<file path="config.mk">
export PLATFORM = asap7
export DESIGN_NAME = ro_freq_meter
export DESIGN_NICKNAME = d
export VERILOG_FILES = /design/src/rtl/ro_freq_meter.sv
export SDC_FILE = /design/constraint.sdc
export NUM_CORES = 1
export LEC_CHECK = 0
export ABC_CLOCK_PERIOD_IN_PS = 280
export BUFFER_PORTS_ARGS = -buffer_cell BUFx4_ASAP7_75t_R
export CAP_MARGIN = 5
export CORE_ASPECT_RATIO = 1.5
export CORE_MARGIN = 1
export CORE_UTILIZATION = 40
export CORNER = BC
export DETAILED_ROUTE_END_ITERATION = 6
export GPL_TIMING_DRIVEN = 0
export PLACE_DENSITY = 0.59
export SYNTH_ARGS = -nofsm -noshare
export SYNTH_HDL_FRONTEND = slang
export SYNTH_SLANG_ARGS = --single-unit
</file>
<file path="constraint.sdc">
# times in ps, capacitances in fF
create_clock -name clk_50MHz -period 280 [get_ports clk_50MHz]
set_input_delay 70 -clock clk_50MHz [delete_from_list [all_inputs] [get_ports clk_50MHz]]
set_output_delay 70 -clock clk_50MHz [all_outputs]
set_load 1 [all_outputs]
</file>
<file path="src/rtl/ro_freq_meter.sv">
// ro_freq_meter
//   Measures the frequency of one free-running ring-oscillator output as the
//   number of rising edges seen in a fixed gate window of WINDOW_CYCLES
//   clk_50MHz cycles. Results feed the clock-selection/power-mode controller.
//
//   Optional build macro FREQ_AVG_EN: when defined, freq_count publishes the
//   rounded mean of the current and previous window counts. The first window
//   after reset or after leaving IDLE publishes the current count alone.
//
// Ports
//   clk_50MHz   in   system clock, rising edge
//   rst         in   asynchronous active-low reset
//   enable      in   measurement run request (level)
//   ro_in       in   raw oscillator output, asynchronous to clk_50MHz
//   fro_min     in   minimum acceptable count, sampled at each window end
//   freq_count  out  count from the last completed window
//   freq_valid  out  one-cycle strobe, freq_count updated this cycle
//   below_min   out  current window count < fro_min (1 until first result)
//   saturated   out  last window's edge count exceeded 2^CNT_W-1
//   busy        out  high in ARM and RUN
module ro_freq_meter #(
  parameter int WINDOW_CYCLES = 100,
  parameter int CNT_W         = 8,
  parameter int SYNC_STAGES   = 2
) (
  input  logic             clk_50MHz,
  input  logic             rst,
  input  logic             enable,
  input  logic             ro_in,
  input  logic [CNT_W-1:0] fro_min,
  output logic [CNT_W-1:0] freq_count,
  output logic             freq_valid,
  output logic             below_min,
  output logic             saturated,
  output logic             busy
);

  localparam int WIN_W = (WINDOW_CYCLES > 1) ? $clog2(WINDOW_CYCLES) : 1;
  localparam int ARM_W = $clog2(SYNC_STAGES + 1);
  localparam logic [WIN_W-1:0] WIN_LAST = WIN_W'(WINDOW_CYCLES - 1);
  localparam logic [ARM_W-1:0] ARM_LAST = ARM_W'(SYNC_STAGES);
  localparam logic [CNT_W:0]   EDGE_MAX = '1;

  typedef enum logic [1:0] {IDLE, ARM, RUN} state_t;

  // Clamp the wide edge count into the published width.
  function automatic logic [CNT_W-1:0] clamp_cnt(input logic [CNT_W:0] val);
    return val[CNT_W] ? {CNT_W{1'b1}} : val[CNT_W-1:0];
  endfunction

  // Saturating increment of the edge counter.
  function automatic logic [CNT_W:0] sat_inc(input logic [CNT_W:0] val, input logic inc);
    return (inc && (val != EDGE_MAX)) ? val + {{CNT_W{1'b0}}, 1'b1} : val;
  endfunction

`ifdef FREQ_AVG_EN
  // Rounded mean, computed one bit wider so the +1 cannot overflow.
  function automatic logic [CNT_W-1:0] round_mean(input logic [CNT_W-1:0] a,
                                                  input logic [CNT_W-1:0] b);
    logic [CNT_W:0] sum;
    sum = {1'b0, a} + {1'b0, b} + {{CNT_W{1'b0}}, 1'b1};
    return sum[CNT_W:1];
  endfunction
`endif

  state_t                 state_q, state_d;
  logic [SYNC_STAGES-1:0] sync_p0;
  logic                   hist_p1;
  logic                   edge_det;
  logic [ARM_W-1:0]       arm_cnt;
  logic [WIN_W-1:0]       win_cnt;
  logic [CNT_W:0]         edge_cnt;
  logic [CNT_W:0]         edge_sum;
  logic [CNT_W-1:0]       cur_cnt;
  logic [CNT_W-1:0]       pub_cnt;
  logic                   win_end;
  logic                   cnt_keep;

  // Synchronizer stages, then one history flop for rising-edge detection
  always_ff @(posedge clk_50MHz or negedge rst) begin
    if (!rst) begin
      sync_p0 <= '0;
      hist_p1 <= 1'b0;
    end else begin
      sync_p0 <= {sync_p0[SYNC_STAGES-2:0], ro_in};
      hist_p1 <= sync_p0[SYNC_STAGES-1];
    end
  end

  assign edge_det = sync_p0[SYNC_STAGES-1] & ~hist_p1;

  always_ff @(posedge clk_50MHz or negedge rst) begin
    if (!rst) state_q <= IDLE;
    else      state_q <= state_d;
  end

  always_comb begin
    state_d = state_q;
    win_end = 1'b0;
    case (state_q)
      IDLE: if (enable) state_d = ARM;
      ARM: begin
        if (!enable)                  state_d = IDLE;
        else if (arm_cnt == ARM_LAST) state_d = RUN;
      end
      RUN: begin
        // A window that ends while enable is low is still published.
        win_end = (win_cnt == WIN_LAST);
        if (!enable) state_d = IDLE;
      end
      default: state_d = IDLE;
    endcase
  end

  // An edge landing on the window's last cycle belongs to that window.
  assign edge_sum = sat_inc(edge_cnt, edge_det);
  assign cur_cnt  = clamp_cnt(edge_sum);
  // Counters run only while staying in RUN inside a window; otherwise they
  // restart at 0, which also discards a partial window on abort.
  assign cnt_keep = (state_q == RUN) && (state_d == RUN) && !win_end;
  assign busy     = (state_q != IDLE);

  // Window counters
  always_ff @(posedge clk_50MHz or negedge rst) begin
    if (!rst) begin
      arm_cnt  <= '0;
      win_cnt  <= '0;
      edge_cnt <= '0;
    end else begin
      arm_cnt  <= ((state_q == ARM) && (state_d == ARM)) ? arm_cnt + ARM_W'(1) : '0;
      win_cnt  <= cnt_keep ? win_cnt + WIN_W'(1) : '0;
      edge_cnt <= cnt_keep ? edge_sum : '0;
    end
  end

`ifdef FREQ_AVG_EN
  logic [CNT_W-1:0] prev_cnt;
  logic             have_prev;

  always_ff @(posedge clk_50MHz or negedge rst) begin
    if (!rst) begin
      prev_cnt  <= '0;
      have_prev <= 1'b0;
    end else if (state_q == IDLE) begin
      have_prev <= 1'b0;
    end else if (win_end) begin
      prev_cnt  <= cur_cnt;
      have_prev <= 1'b1;
    end
  end

  assign pub_cnt = have_prev ? round_mean(prev_cnt, cur_cnt) : cur_cnt;
`else
  assign pub_cnt = cur_cnt;
`endif

  // Published results, held between strobes
  always_ff @(posedge clk_50MHz or negedge rst) begin
    if (!rst) begin
      freq_count <= '0;
      freq_valid <= 1'b0;
      below_min  <= 1'b1;
      saturated  <= 1'b0;
    end else begin
      freq_valid <= win_end;
      if (win_end) begin
        freq_count <= pub_cnt;
        saturated  <= edge_sum[CNT_W];
        below_min  <= (cur_cnt < fro_min);
      end
    end
  end

endmodule
</file>
## Word level (Yosys, flattened, before mapping)

Index checks and enable logic that the tools add are counted.

| cells by class | value |
|---|---|
| add/sub/neg operators | 3 |
| $lt $le $gt $ge | 1 |
| eq/ne operators | 7 |
| mux-type cells | 11 |
| bitwise gates (word level) | 2 |
| reductions and logical operators | 7 |

Operator list:

| operator | number |
|---|---|
| 9-bit two-way mux | 2 |
| 2-bit two-way mux | 5 |
| 9-bit by 1-bit adder with 9-bit output (second input constant) | 1 |
| 9-bit inequality test (second input constant) | 1 |
| 8-bit less-than comparator | 1 |
| 8-bit two-way mux | 1 |
| 7-bit by 1-bit adder with 7-bit output (second input constant) | 1 |
| 7-bit == test (second input constant) | 1 |
| 7-bit two-way mux | 1 |
| 2-bit == test (second input constant) | 3 |
| 2-bit one-hot mux with 3 select lines | 1 |
| 2-bit by 1-bit == test with 1-bit output (second input constant) | 2 |
| 1-bit logical AND | 4 |
| 2-bit by 1-bit adder with 2-bit output (second input constant) | 1 |
| 2-bit logical NOT | 1 |
| 2-bit nonzero test | 1 |
| 1-bit bitwise AND | 1 |
| 1-bit logical NOT | 1 |
| 1-bit two-way mux | 1 |
| 1-bit NOT | 1 |

| storage, ports and cells | value |
|---|---|
| flip-flop bits (word level) | 34 |
| input port bits | 12 |
| word-level logic and storage cells | 41 |

## Logic depth before layout (Yosys ltp)

Gate-level depths: netlist of the first run.

| logic depth | value |
|---|---|
| depth in word-level cells | 8 |
| gate-level depth with buffers | 8 |
| gate-level depth less buffers | 7 |

## Least setup slack after synthesis of the first run

OpenSTA, ideal clock, no wires.

| timing path | value |
|---|---|
| path type | flip-flop to flip-flop |
| start | register edge_cnt[0] |
| end | register below_min |
| setup time | 15.5 ps |
| arrival | 234.8 ps |
| setup slack | 29.6 ps |
| cell stages (with the launch flop) | 9 |
| path buffers | 1 |
| cell sequence | DFFASRHQNx1 > OR4x2 > OR3x1 > BUFx6f > OR4x1 > AO21x1 > OA211x2 > OA211x2 > OAI22x1 |

| on the way | value |
|---|---|
| word-level cells in the longest chain between the ends | 5 |
| elaborated cells on any way between the ends | 6 |
| classes of those cells | 1 x add/sub; 1 x order compare; 1 x eq/ne; 2 x mux; 1 x reduce/logical |

RTL lines:

| what | line | text |
|---|---|---|
| from (decl) | 72 | `logic [CNT_W:0] edge_cnt;` |
| from (signal assigned) | 132 | `edge_cnt <= cnt_keep ? edge_sum : '0;` |
| branches (longest 2 deep; another with 9-bit by 1-bit adder with 9-bit output) | - |  |
| 9-bit two-way mux * | 53 | `return (inc && (val != EDGE_MAX)) ? val + {{CNT_W{1'b0}}, 1'b1} : val;` |
| 8-bit two-way mux * | 48 | `return val[CNT_W] ? {CNT_W{1'b1}} : val[CNT_W-1:0];` |
| 8-bit less-than comparator * | 169 | `below_min <= (cur_cnt < fro_min);` |
| to (signal assigned) | 169 |  |
| to (decl) | 33 | `output logic below_min,` |

Mark *: on every way between the ends.
A chain may end at the register's enable or synchronous reset.

## Worst setup path in the final report of the first run

Same ends and word-level chain as after synthesis.

==> results of run 1 <==
==> final cells by class <==
class | count | area share
repair buffers | 23 | 0.0683
flip-flops and latches | 34 | 0.375
inverters | 27 | 0.0344
clock buffers | 6 | 0.0157
well taps | 74 | 0.0628
plain buffers | 8 | 0.0195
clock inverters | 1 | 0.00212
multi-input cells | 122 | 0.379
tie cells | 34 | 0.0433
==> critical path, delay by kind of cell (launching register included) <==
kind | cells | cell delay (ps)
DFF | 1 | 61
buffers and inverters | 1 | 17
AOI/OAI and AO/OA | 4 | 78
and+or+nand+nor | 3 | 94
==> kinds of logic (layout without fill, tap and decap cells) <==
kind of cell | count (synthesis) | in the layout | synth area share
AND/OR/NAND/NOR | 73 | 73 | 0.251
buffers and inverters | 35 | 65 | 0.0666
adder cells (fa/ha/maj) | 1 | 1 | 0.00472
XOR/XNOR | 5 | 5 | 0.0289
other | 1 | 34 | 0.00157
flip-flops | 34 | 34 | 0.464
AO/OA/AOI/OAI | 43 | 43 | 0.183
==> stage by stage <==
step	instance area, sq um	utilization	setup slack, ps
6_report	34.4	0.509	13.5
5_1_grt	34.4	0.509	5.39
4_1_cts	34.4	0.509	13.0
3_5_place_dp	33.7	0.500	18.0
3_3_place_gp	33.7	0.500	17.6
2_1_floorplan	29.2	-	29.7
==> metal layers <==
layer / part of all wire / vias up / wire [um]
M1: - / 746 / -
M2: 0.35 / 1102 / 183
M3: 0.56 / 60 / 290
M4: 0.044 / 20 / 23
M5: 0.039 / 0 / 20
M6: 0 / 0 / 0
M7: 0 / - / 0
==> registers in the layout, summed over array words and instances (netlist names) <==
name	cells
below_min	1
sync_p0	2
state_q	2
freq_count	8
freq_valid	1
hist_p1	1
win_cnt	7
saturated	1
arm_cnt	2
edge_cnt	9
==> worst max-delay path by stage <==
| stage | startpoint | endpoint | slack, ps |
|---|---|---|---|
| floorplan | edge_cnt[0] | below_min | 30 |
| global placement | edge_cnt[0] | below_min | 18 |
| detailed placement | edge_cnt[0] | below_min | 18 |
| CTS | edge_cnt[0] | below_min | 13 |
| global route | edge_cnt[0] | below_min | 5 |
| finish | edge_cnt[0] | below_min | 14 |
==> Yosys cell counts <==
| cell type | count |
|---|---|
| DFFASRHQNx1 | 34 |
| INVx1 | 27 |
| NOR2x1 | 14 |
| NAND2x1 | 11 |
| AND2x2 | 9 |
| AND3x1 | 9 |
| OR3x1 | 9 |
| AO21x1 | 8 |
| OA21x2 | 7 |
| AOI22x1 | 6 |
| BUFx2 | 6 |
| OAI21x1 | 6 |
| AOI21x1 | 5 |
| OA211x2 | 5 |
| OR4x1 | 5 |
| OR2x2 | 4 |
| XOR2x2 | 4 |
| NOR3x1 | 3 |
| OR4x2 | 3 |
| AND5x1 | 2 |
| OR5x1 | 2 |
| AND4x2 | 1 |
| AO221x2 | 1 |
| AO22x1 | 1 |
| AO32x1 | 1 |
| AOI211x1 | 1 |
| AOI221x1 | 1 |
| BUFx3 | 1 |
| BUFx6f | 1 |
| MAJx2 | 1 |
| NAND3x1 | 1 |
| OAI22x1 | 1 |
| TIEHIx1 | 1 |
| XNOR2x2 | 1 |
==> report_power, final <==
part / internal [mW] / switching [mW]
Clock: 0.0421 / 0.0636
Combinational: 0.0102 / 0.0152
Sequential: 0.107 / 0.00178
Total: 0.160 / 0.0805
==> flow_metrics.py, run 1 <==
metrics = {
    "clocking": {
        "clk_latency_ps": 38,
        "clockBufferDepth": 2,
        "cts_tree": "built",
        "cts_setup_buffers": 0,
        "htree_num_levels": 2,
        "cts_root_buf": "BUFx2",
        "cts_buffers": 5,
        "clkSlewWorstSetupHoldPaths_ps": 25,
        "post_cts_resized": 0,
        "clock_sinks": 34,
        "cts_hold_buffers": 0,
    },
    "cells_and_area": {
        "layout_common_cells": "DFFASRHQNx1, TIEHIx1, INVx1, BUFx4, NOR2x1",
        "final_cells": 329,
        "antenna_cells": 0,
        "drive_gt1_frac": 0.290,
        "fin_nets": 267,
        "fillers": 398,
        "multi_input_area_sq_um": 13.0,
        "seq_area_sq_um": 12.9,
        "area_growth_pct": 23.6,
    },
    "timing": {
        "max_freq_mhz": 3750,
        "period_needed_ps": 266,
        "fin_crit_sh": 0.952,
        "setup_viol": 0,
        "grt_setup_unrepaired": "false",
        "final.setup.tns_ps": 0,
        "hold-worst-slack_ps": 28.8,
        "slew_violations": 0,
        "clock-skew-final_ps": 3.29,
        "tightest_slew_ps": 64.3,
        "slew_headroom": 0.799,
        "hold_violations": 0,
    },
    "power_and_ir_drop": {
        "power_density_nw_per_um2": 6990,
        "peakVddDrop_v": 0.00218,
        "p_leak_nw": 16.6,
        "power_mw": 0.240,
    },
    "synth": {
        "synth_cell_type_count": 34,
        "ys_ff_latch": 34,
        "yosysTopAreaCellShare": 0.464,
        "ys.warnings.count": 1,
        "synth_area_leaders": "DFFASRHQNx1, NOR2x1, INVx1, NAND2x1, AOI22x1",
        "yosysTopAreaCell": "DFFASRHQNx1",
        "syn_area_per_cell_sq_um": 0.145,
        "ys_seq_area_frac": 0.464,
        "mappedNetlistArea_sq_um": 27.8,
        "syn_inst": 192,
    },
    "min_path": {
        "min_path_type": "reg -> reg",
        "hp-start": "sync_p0[0]",
        "min_to": "sync_p0[1]",
        "hold-path-cell-count": 1,
    },
    "routing": {
        "detail-route-antenna-nets": 0,
        "drt_first_pass_iters": 3,
        "vias": 1928,
        "drt_iter0_markers": 40,
        "routedWlPerCell_um": 1.57,
        "wl_um": 517,
        "drc": 0,
        "drt-vias-per-instance": 5.86,
    },
    "floorplan": {
        "io-pin-count": 24,
        "die_w_um": 8.81,
        "core_area_sq_um": 67.4,
        "rows": 37,
        "die-area_sq_um": 107,
        "start_util": 0.412,
        "dieHeight_um": 12.2,
    },
    "critical_path": {
        "worstPathMaxFanout": 10,
        "crit_type": "reg -> reg",
        "crit_path_start_kind": "flip-flop",
        "required_ps": 304,
        "rr_startpoint": "edge_cnt[0]",
        "crit_slowest_cell": "DFFASRHQNx1",
        "reg2reg_slack_ps": 14,
        "reg2reg_depth": 8,
        "r2r-end": "below_min",
        "cp_cell_sequence": "OR4x2 > OR3x1 > BUFx6f > OR4x1 > AO21x1 > OA211x2 > OA211x2 > OAI22x1",
        "cpPeakStageDelay_ps": 61,
        "cp_data_arrival_time_ps": 291,
        "worstSetupEndpointType": "flip-flop",
        "path_common_cell": "OA211x2",
    },
    "global_route": {
        "grt_util_all_layers": 0.0637,
        "gr-usage-m2": 0.120,
        "grt_max_degree": 35,
        "grt_pass1_wl_um": 873,
        "grtUsagem4": 0.0161,
        "grt-busiest-layer": "M3",
        "use_m3": 0.146,
        "grt_pass1_vias": 1947,
        "grt-ovfl-total": 0,
    },
    "flow_run": {
        "drv_cap": 0,
    },
    "place": {
        "placed_cells": 322,
        "portBuffers": 23,
        "hpwl_um": 390,
        "place_congestion": 0.516,
    },
    "status": {
        "status": "finished clean",
    },
}
Note: power is estimated with default switching activity, not from simulation.
==> run 2: changes to the inputs <==
Settings changed: ABC_AREA from default to 1, MAX_ROUTING_LAYER from default to M5.
==> run 2 against run 1 <==
  * Global-route usage increased by 0.83 points
  * Area after synthesis increased by 4.0%
  * Worst hold slack improved by 2.7 ps
  * Setup slack improved by 7.0 ps
  * Critical path type unchanged
  * Register-to-register slack improved by 7 ps
==> flow_metrics.py, run 2 <==
metrics = {
    "cells_and_area": {
        "layout_common_cells": "INVx1, DFFASRHQNx1, TIEHIx1, BUFx4, NAND2x1",
        "area_growth_pct": 23.9,
        "top_register": "edge_cnt",
        "fin_nets": 279,
        "antenna_cells": 0,
        "largestRegisters": "edge_cnt (9), freq_count (8), win_cnt (7)",
        "final_cells": 344,
        "drive_gt1_frac": 0.269,
        "largest_reg_flops": 9,
        "final_common_cell": "INVx1",
        "finalInstanceArea_sq_um": 35.8,
        "fillers": 415,
    },
    "power_and_ir_drop": {
        "p_leak_nw": 18.1,
        "p_int_mw": 0.190,
        "p_sw_frac": 0.292,
        "peakVddDrop_v": 0.00300,
        "combPwrFrac": 0.105,
        "clkPwrFrac": 0.491,
        "power_density_nw_per_um2": 7490,
        "power.switching_mw": 0.0783,
        "p_seq_frac": 0.404,
        "power_mw": 0.268,
    },
    "critical_path": {
        "cp_data_arrival_time_ps": 286,
        "crit_slowest_cell": "DFFASRHQNx1",
        "required_ps": 307,
        "rr_startpoint": "edge_cnt[4]",
        "worstPathMaxFanout": 8,
        "cpPeakStageDelay_ps": 60,
        "reg2reg_depth": 11,
        "crit_path_start_kind": "flip-flop",
        "worstSetupEndpointType": "flip-flop",
        "reg2reg_slack_ps": 21,
        "r2r-end": "below_min",
        "cpLargestDelayFamily": "simple AND/OR/NAND/NOR gates",
        "cp_cell_sequence": "NOR2x2 > NAND2x2 > INVx2 > AOI211x1 > XOR2x2 > NAND3x1 > NAND2x2 > NOR2x2 > NAND2x1 > NOR2x1 > OAI21x1",
        "worst-path-buf-inv": 1,
        "crit_type": "reg -> reg",
    },
    "timing": {
        "setup_viol": 0,
        "slew_headroom": 0.715,
        "clock-skew-final_ps": 2.83,
        "tightest_slew_ps": 91.2,
        "hold_violations": 0,
        "final.setup.tns_ps": 0,
        "period_needed_ps": 259,
        "max_freq_mhz": 3850,
        "fin_crit_sh": 0.927,
        "slew_violations": 0,
        "grt_setup_unrepaired": "false",
        "post-route-worst-setup-slack_ps": 20.5,
    },
    "place": {
        "placed_cells": 336,
        "portBuffers": 23,
        "place_ws_ps": 21.3,
        "hpwl_um": 359,
        "placed_cell_area_sq_um": 34.9,
        "place_congestion": 0.533,
    },
    "clocking": {
        "clockBufferDepth": 2,
        "cts_tree": "built",
        "htree_num_levels": 2,
        "clkSlewWorstSetupHoldPaths_ps": 22,
        "clock_sinks": 34,
        "cts_setup_buffers": 0,
        "clk_latency_ps": 38,
        "cts_buffers": 5,
        "cts_hold_buffers": 0,
        "cts_root_buf": "BUFx2",
        "post_cts_resized": 0,
    },
    "status": {
        "status": "finished clean",
    },
    "global_route": {
        "grt_max_degree": 35,
        "grt-ovfl-total": 0,
        "grt_util_all_layers": 0.0721,
        "grt_pass1_vias": 1767,
        "grt_pass1_wl_um": 766,
    },
    "min_path": {
        "min_to": "hist_p1",
        "hp-start": "sync_p0[1]",
        "min_path_type": "reg -> reg",
        "hold-path-cell-count": 1,
    },
    "synth": {
        "synth.most_common_cell": "INVx1",
        "yosysTopAreaCell": "DFFASRHQNx1",
        "yosysTopAreaCellShare": 0.446,
        "syn_inst": 204,
        "ys_seq_area_frac": 0.446,
        "syn_area_per_cell_sq_um": 0.142,
        "ys_ff_latch": 34,
        "synthFlopType": "DFFASRHQNx1",
        "synth_common_cells": "INVx1, DFFASRHQNx1, NAND2x1, NOR2x1, AND3x1",
        "mappedNetlistArea_sq_um": 28.9,
        "async_flop_share": 1.00,
        "synth_area_leaders": "DFFASRHQNx1, INVx1, NAND2x1, NOR2x1, OAI21x1",
        "synth_cell_type_count": 33,
        "ys.warnings.count": 1,
    },
    "floorplan": {
        "die_w_um": 8.94,
        "core_area_sq_um": 70.9,
        "rows": 38,
        "start_util": 0.407,
        "die-area_sq_um": 111,
        "io-pin-count": 24,
        "dieHeight_um": 12.4,
    },
    "flow_run": {
        "drv_cap": 0,
    },
    "routing": {
        "drt_first_pass_iters": 2,
        "drt-vias-per-instance": 5.16,
        "detail-route-antenna-nets": 0,
        "drc": 0,
        "vias": 1776,
        "wl_um": 449,
        "routedWlPerCell_um": 1.31,
        "drt_iter0_markers": 37,
    },
}
run 2: changes by cell type after synthesis, sizes merged, moves of 3 or more:
cell / delta
OR4: -8
NAND3: +3
OA211: -4
NOR2: +6
AND3: +3
INV: +19
OR3: -9
OAI21: +4
XOR2: +3
AOI21: +3
NAND2: +11
BUF: -6
run 2: worst max-delay path by stage:
stage,startpoint,to,cells past startpoint
5_1_grt,edge_cnt[4],below_min,13
2_1_floorplan,edge_cnt[4],below_min,14
4_1_cts,edge_cnt[4],below_min,11
3_5_place_dp,edge_cnt[4],below_min,11
6_report,edge_cnt[4],below_min,11
3_3_place_gp,edge_cnt[4],below_min,11
run 2: area by class of cell:
cell class	count	area, sq um	share of cell area
Sequential cell	34	12.9	0.360
Buffer	2	0.335	0.00937
Timing Repair Buffer	23	2.35	0.0656
Inverter	46	2.11	0.0591
Clock buffer	8	0.889	0.0248
Multi-Input combinational cell	121	13.5	0.378
Tie cell	34	1.49	0.0415
Tap cell	76	2.22	0.0619
run 2: through the flow:
stage          hold slack (ps)  utilization
3_5_place_dp              32.0        0.492
5_1_grt                   29.5        0.505
2_1_floorplan             30.8            -
3_3_place_gp              32.0        0.492
4_1_cts                   31.9        0.505
6_report                  31.4        0.505
run 2: worst reg2reg max path: stages (launching register included):
cell and delay, ps:
DFFASRHQNx1 60, NOR2x2 20, NAND2x2 17, INVx2 6, AOI211x1 40, XOR2x2 42
NAND3x1 11, NAND2x2 12, NOR2x2 9, NAND2x1 10, NOR2x1 11, OAI21x1 10
run 2: cells by family (layout without fill, tap and decap cells):
group / after synthesis / after routing / synth area share
AOI/OAI and AO/OA: 38 / 38 / 0.154
other: 1 / 34 / 0.00151
DFF: 34 / 34 / 0.446
buffers and inverters: 48 / 79 / 0.0848
xor gates and xnor gates: 8 / 8 / 0.0449
adders and majority gates: 1 / 1 / 0.00454
and+or+nand+nor: 74 / 74 / 0.264
run 2: per-layer routing:
| layer | routed length, um | share of wire | track usage | vias to the layer above |
|---|---|---|---|---|
| M7 | 0 | 0 | - | - |
| M6 | 0 | 0 | - | 0 |
| M5 | 22 | 0.049 | 0.0270 | 0 |
| M4 | 17 | 0.038 | 0.0155 | 21 |
| M3 | 248 | 0.55 | 0.122 | 45 |
| M2 | 161 | 0.36 | 0.103 | 984 |
| M1 | - | - | - | 726 |
run 2: power by group through the flow:
| stage | clock (mW) | combinational (mW) | sequential [mW] |
|---|---|---|---|
| 2_1_floorplan | 0 | 0.0165 | 0.112 |
| 3_3_place_gp | 0 | 0.0280 | 0.112 |
| 3_5_place_dp | 0 | 0.0281 | 0.112 |
| 4_1_cts | 0.135 | 0.0282 | 0.108 |
| 5_1_grt | 0.141 | 0.0298 | 0.109 |
| 6_report | 0.132 | 0.0280 | 0.108 |
==> run 3: changes to the inputs <==
Settings changed: CELL_PAD_IN_SITES_DETAIL_PLACEMENT from default to 1, CELL_PAD_IN_SITES_GLOBAL_PLACEMENT from default to 1, PLACE_DENSITY 0.59 to 0.7.
==> run 3 against run 2 <==
  * Register-to-register slack about the same
  * Non-clock buffer count unchanged
  * First-iteration DRC count is 51% lower
  * Final area shrank 0.12%
  * Via count rose by 1.9%
  * Routed wire length rose by 6.2%
  * Power down 1.1%
  * Clock power hardly changed
  * Clock skew grew 0.87 ps
  * Sequential power barely moved
  * Largest power group unchanged
==> flow_metrics.py, run 3 (synthesized netlist as in run 2, its figures left out) <==
metrics = {
    "status": {
        "status": "finished clean",
    },
    "timing": {
        "final.setup.tns_ps": 0,
        "tightest_slew_ps": 93.1,
        "hold_violations": 0,
        "period_needed_ps": 261,
        "fin_crit_sh": 0.932,
        "clock-skew-final_ps": 3.69,
        "slew_violations": 0,
        "grt_setup_unrepaired": "false",
        "setup_viol": 0,
        "hold-worst-slack_ps": 29.9,
        "slew_headroom": 0.709,
        "max_freq_mhz": 3830,
    },
    "critical_path": {
        "cp_data_arrival_time_ps": 288,
        "r2r-end": "below_min",
        "worstPathMaxFanout": 8,
        "reg2reg_slack_ps": 19,
        "crit_type": "reg -> reg",
        "required_ps": 307,
        "crit_path_start_kind": "flip-flop",
        "rr_startpoint": "edge_cnt[4]",
        "worstSetupEndpointType": "flip-flop",
        "reg2reg_depth": 13,
    },
    "global_route": {
        "grt_max_degree": 35,
        "grt_util_all_layers": 0.0768,
        "grt-ovfl-total": 0,
        "grt_pass1_vias": 1861,
        "grt_pass1_wl_um": 807,
    },
    "place": {
        "portBuffers": 23,
        "place_congestion": 0.534,
        "placed_cell_area_sq_um": 34.9,
        "hpwl_um": 387,
    },
    "routing": {
        "drt_first_pass_iters": 2,
        "drt_iter0_markers": 18,
        "drc": 0,
        "wl_um": 477,
        "routedWlPerCell_um": 1.39,
        "detail-route-antenna-nets": 0,
        "vias": 1810,
        "drt-vias-per-instance": 5.26,
    },
    "floorplan": {
        "io-pin-count": 24,
        "core_area_sq_um": 70.9,
        "die-area_sq_um": 111,
        "rows": 38,
        "start_util": 0.407,
        "die_w_um": 8.94,
        "dieHeight_um": 12.4,
    },
    "power_and_ir_drop": {
        "power_density_nw_per_um2": 7420,
        "p_leak_nw": 18.1,
        "peakVddDrop_v": 0.00220,
    },
    "cells_and_area": {
        "drive_gt1_frac": 0.269,
        "antenna_cells": 0,
        "top_register": "edge_cnt",
        "final_common_cell": "INVx1",
        "area_growth_pct": 23.7,
        "fin_nets": 279,
        "largest_reg_flops": 9,
        "finalInstanceArea_sq_um": 35.8,
        "layout_common_cells": "INVx1, DFFASRHQNx1, TIEHIx1, BUFx4, NAND2x1",
        "largestRegisters": "edge_cnt (9), freq_count (8), win_cnt (7)",
    },
    "min_path": {
        "min_to": "sync_p0[1]",
        "min_path_type": "reg -> reg",
        "hp-start": "sync_p0[0]",
        "hold-path-cell-count": 1,
    },
    "clocking": {
        "cts_root_buf": "BUFx2",
        "clkSlewWorstSetupHoldPaths_ps": 23,
        "cts_hold_buffers": 0,
        "cts_buffers": 5,
        "clk_latency_ps": 38,
        "clockBufferDepth": 2,
        "htree_num_levels": 2,
        "cts_setup_buffers": 0,
        "cts_tree": "built",
        "clock_sinks": 34,
        "post_cts_resized": 0,
    },
    "flow_run": {
        "drv_cap": 0,
    },
}
==> run 3: changes by cell type in the layout (fill, tap and decap cells not counted) <==
cell and change:
BUFx2 +1, BUFx12 +1, BUFx8 -2
==> run 3: final cells by class <==
| cell class | instances | area [sq um] |
|---|---|---|
| tie | 34 | 1.49 |
| inverter | 46 | 2.11 |
| clock buffer | 8 | 0.846 |
| fill | 517 | 35.2 |
| sequential | 34 | 12.9 |
| timing repair buffer | 23 | 2.35 |
| buffer | 2 | 0.335 |
| tap | 76 | 2.22 |
| multi-input combinational | 121 | 13.5 |
==> run 3: how the worst max path moves through the flow <==
stage / from / to
after floorplan: edge_cnt[4] / below_min
after detailed placement: edge_cnt[4] / below_min
final: edge_cnt[4] / below_min
after global placement: edge_cnt[4] / below_min
after global routing: edge_cnt[4] / below_min
after CTS: edge_cnt[4] / below_min
==> run 3: report_power, final <==
| group | switching [mW] | internal (mW) | total (mW) |
|---|---|---|---|
| Sequential | 0.00109 | 0.107 | 0.108 |
| Combinational | 0.0175 | 0.0106 | 0.0281 |
| Clock | 0.0601 | 0.0685 | 0.129 |
| Total | 0.0787 | 0.186 | 0.265 |
==> run 3: metal layers <==
layer / vias up / routed length, um / global-route usage
M1: 726 / - / -
M2: 1008 / 172 / 0.111
M3: 56 / 262 / 0.131
M4: 20 / 18 / 0.0151
M5: 0 / 23 / 0.0289
M6: 0 / 0 / -
M7: - / 0 / -
==> run 3: worst max-delay path: stages, from the launching register on <==
cell and delay (ps):
DFFASRHQNx1 61, NOR2x2 17, NAND2x2 11, INVx2 7
AOI211x1 44, NAND2x1 19, INVx1 10, OAI21x1 17
NAND2x2 10, NAND2x2 12, NOR2x2 9, NAND2x1 10
NOR2x1 10, OAI21x1 10
==> run 3: per-stage QoR <==
step / instances / power (mW) / setup WS (ps) / util
after global placement: 336 / 0.140 / 21.9 / 0.492
after detailed placement: 336 / 0.140 / 18.9 / 0.492
after CTS: 344 / 0.268 / 17.4 / 0.504
after global routing: 344 / 0.275 / 6.42 / 0.504
after floorplan: 237 / 0.128 / 37.4 / -
final: 344 / 0.265 / 19.1 / 0.504
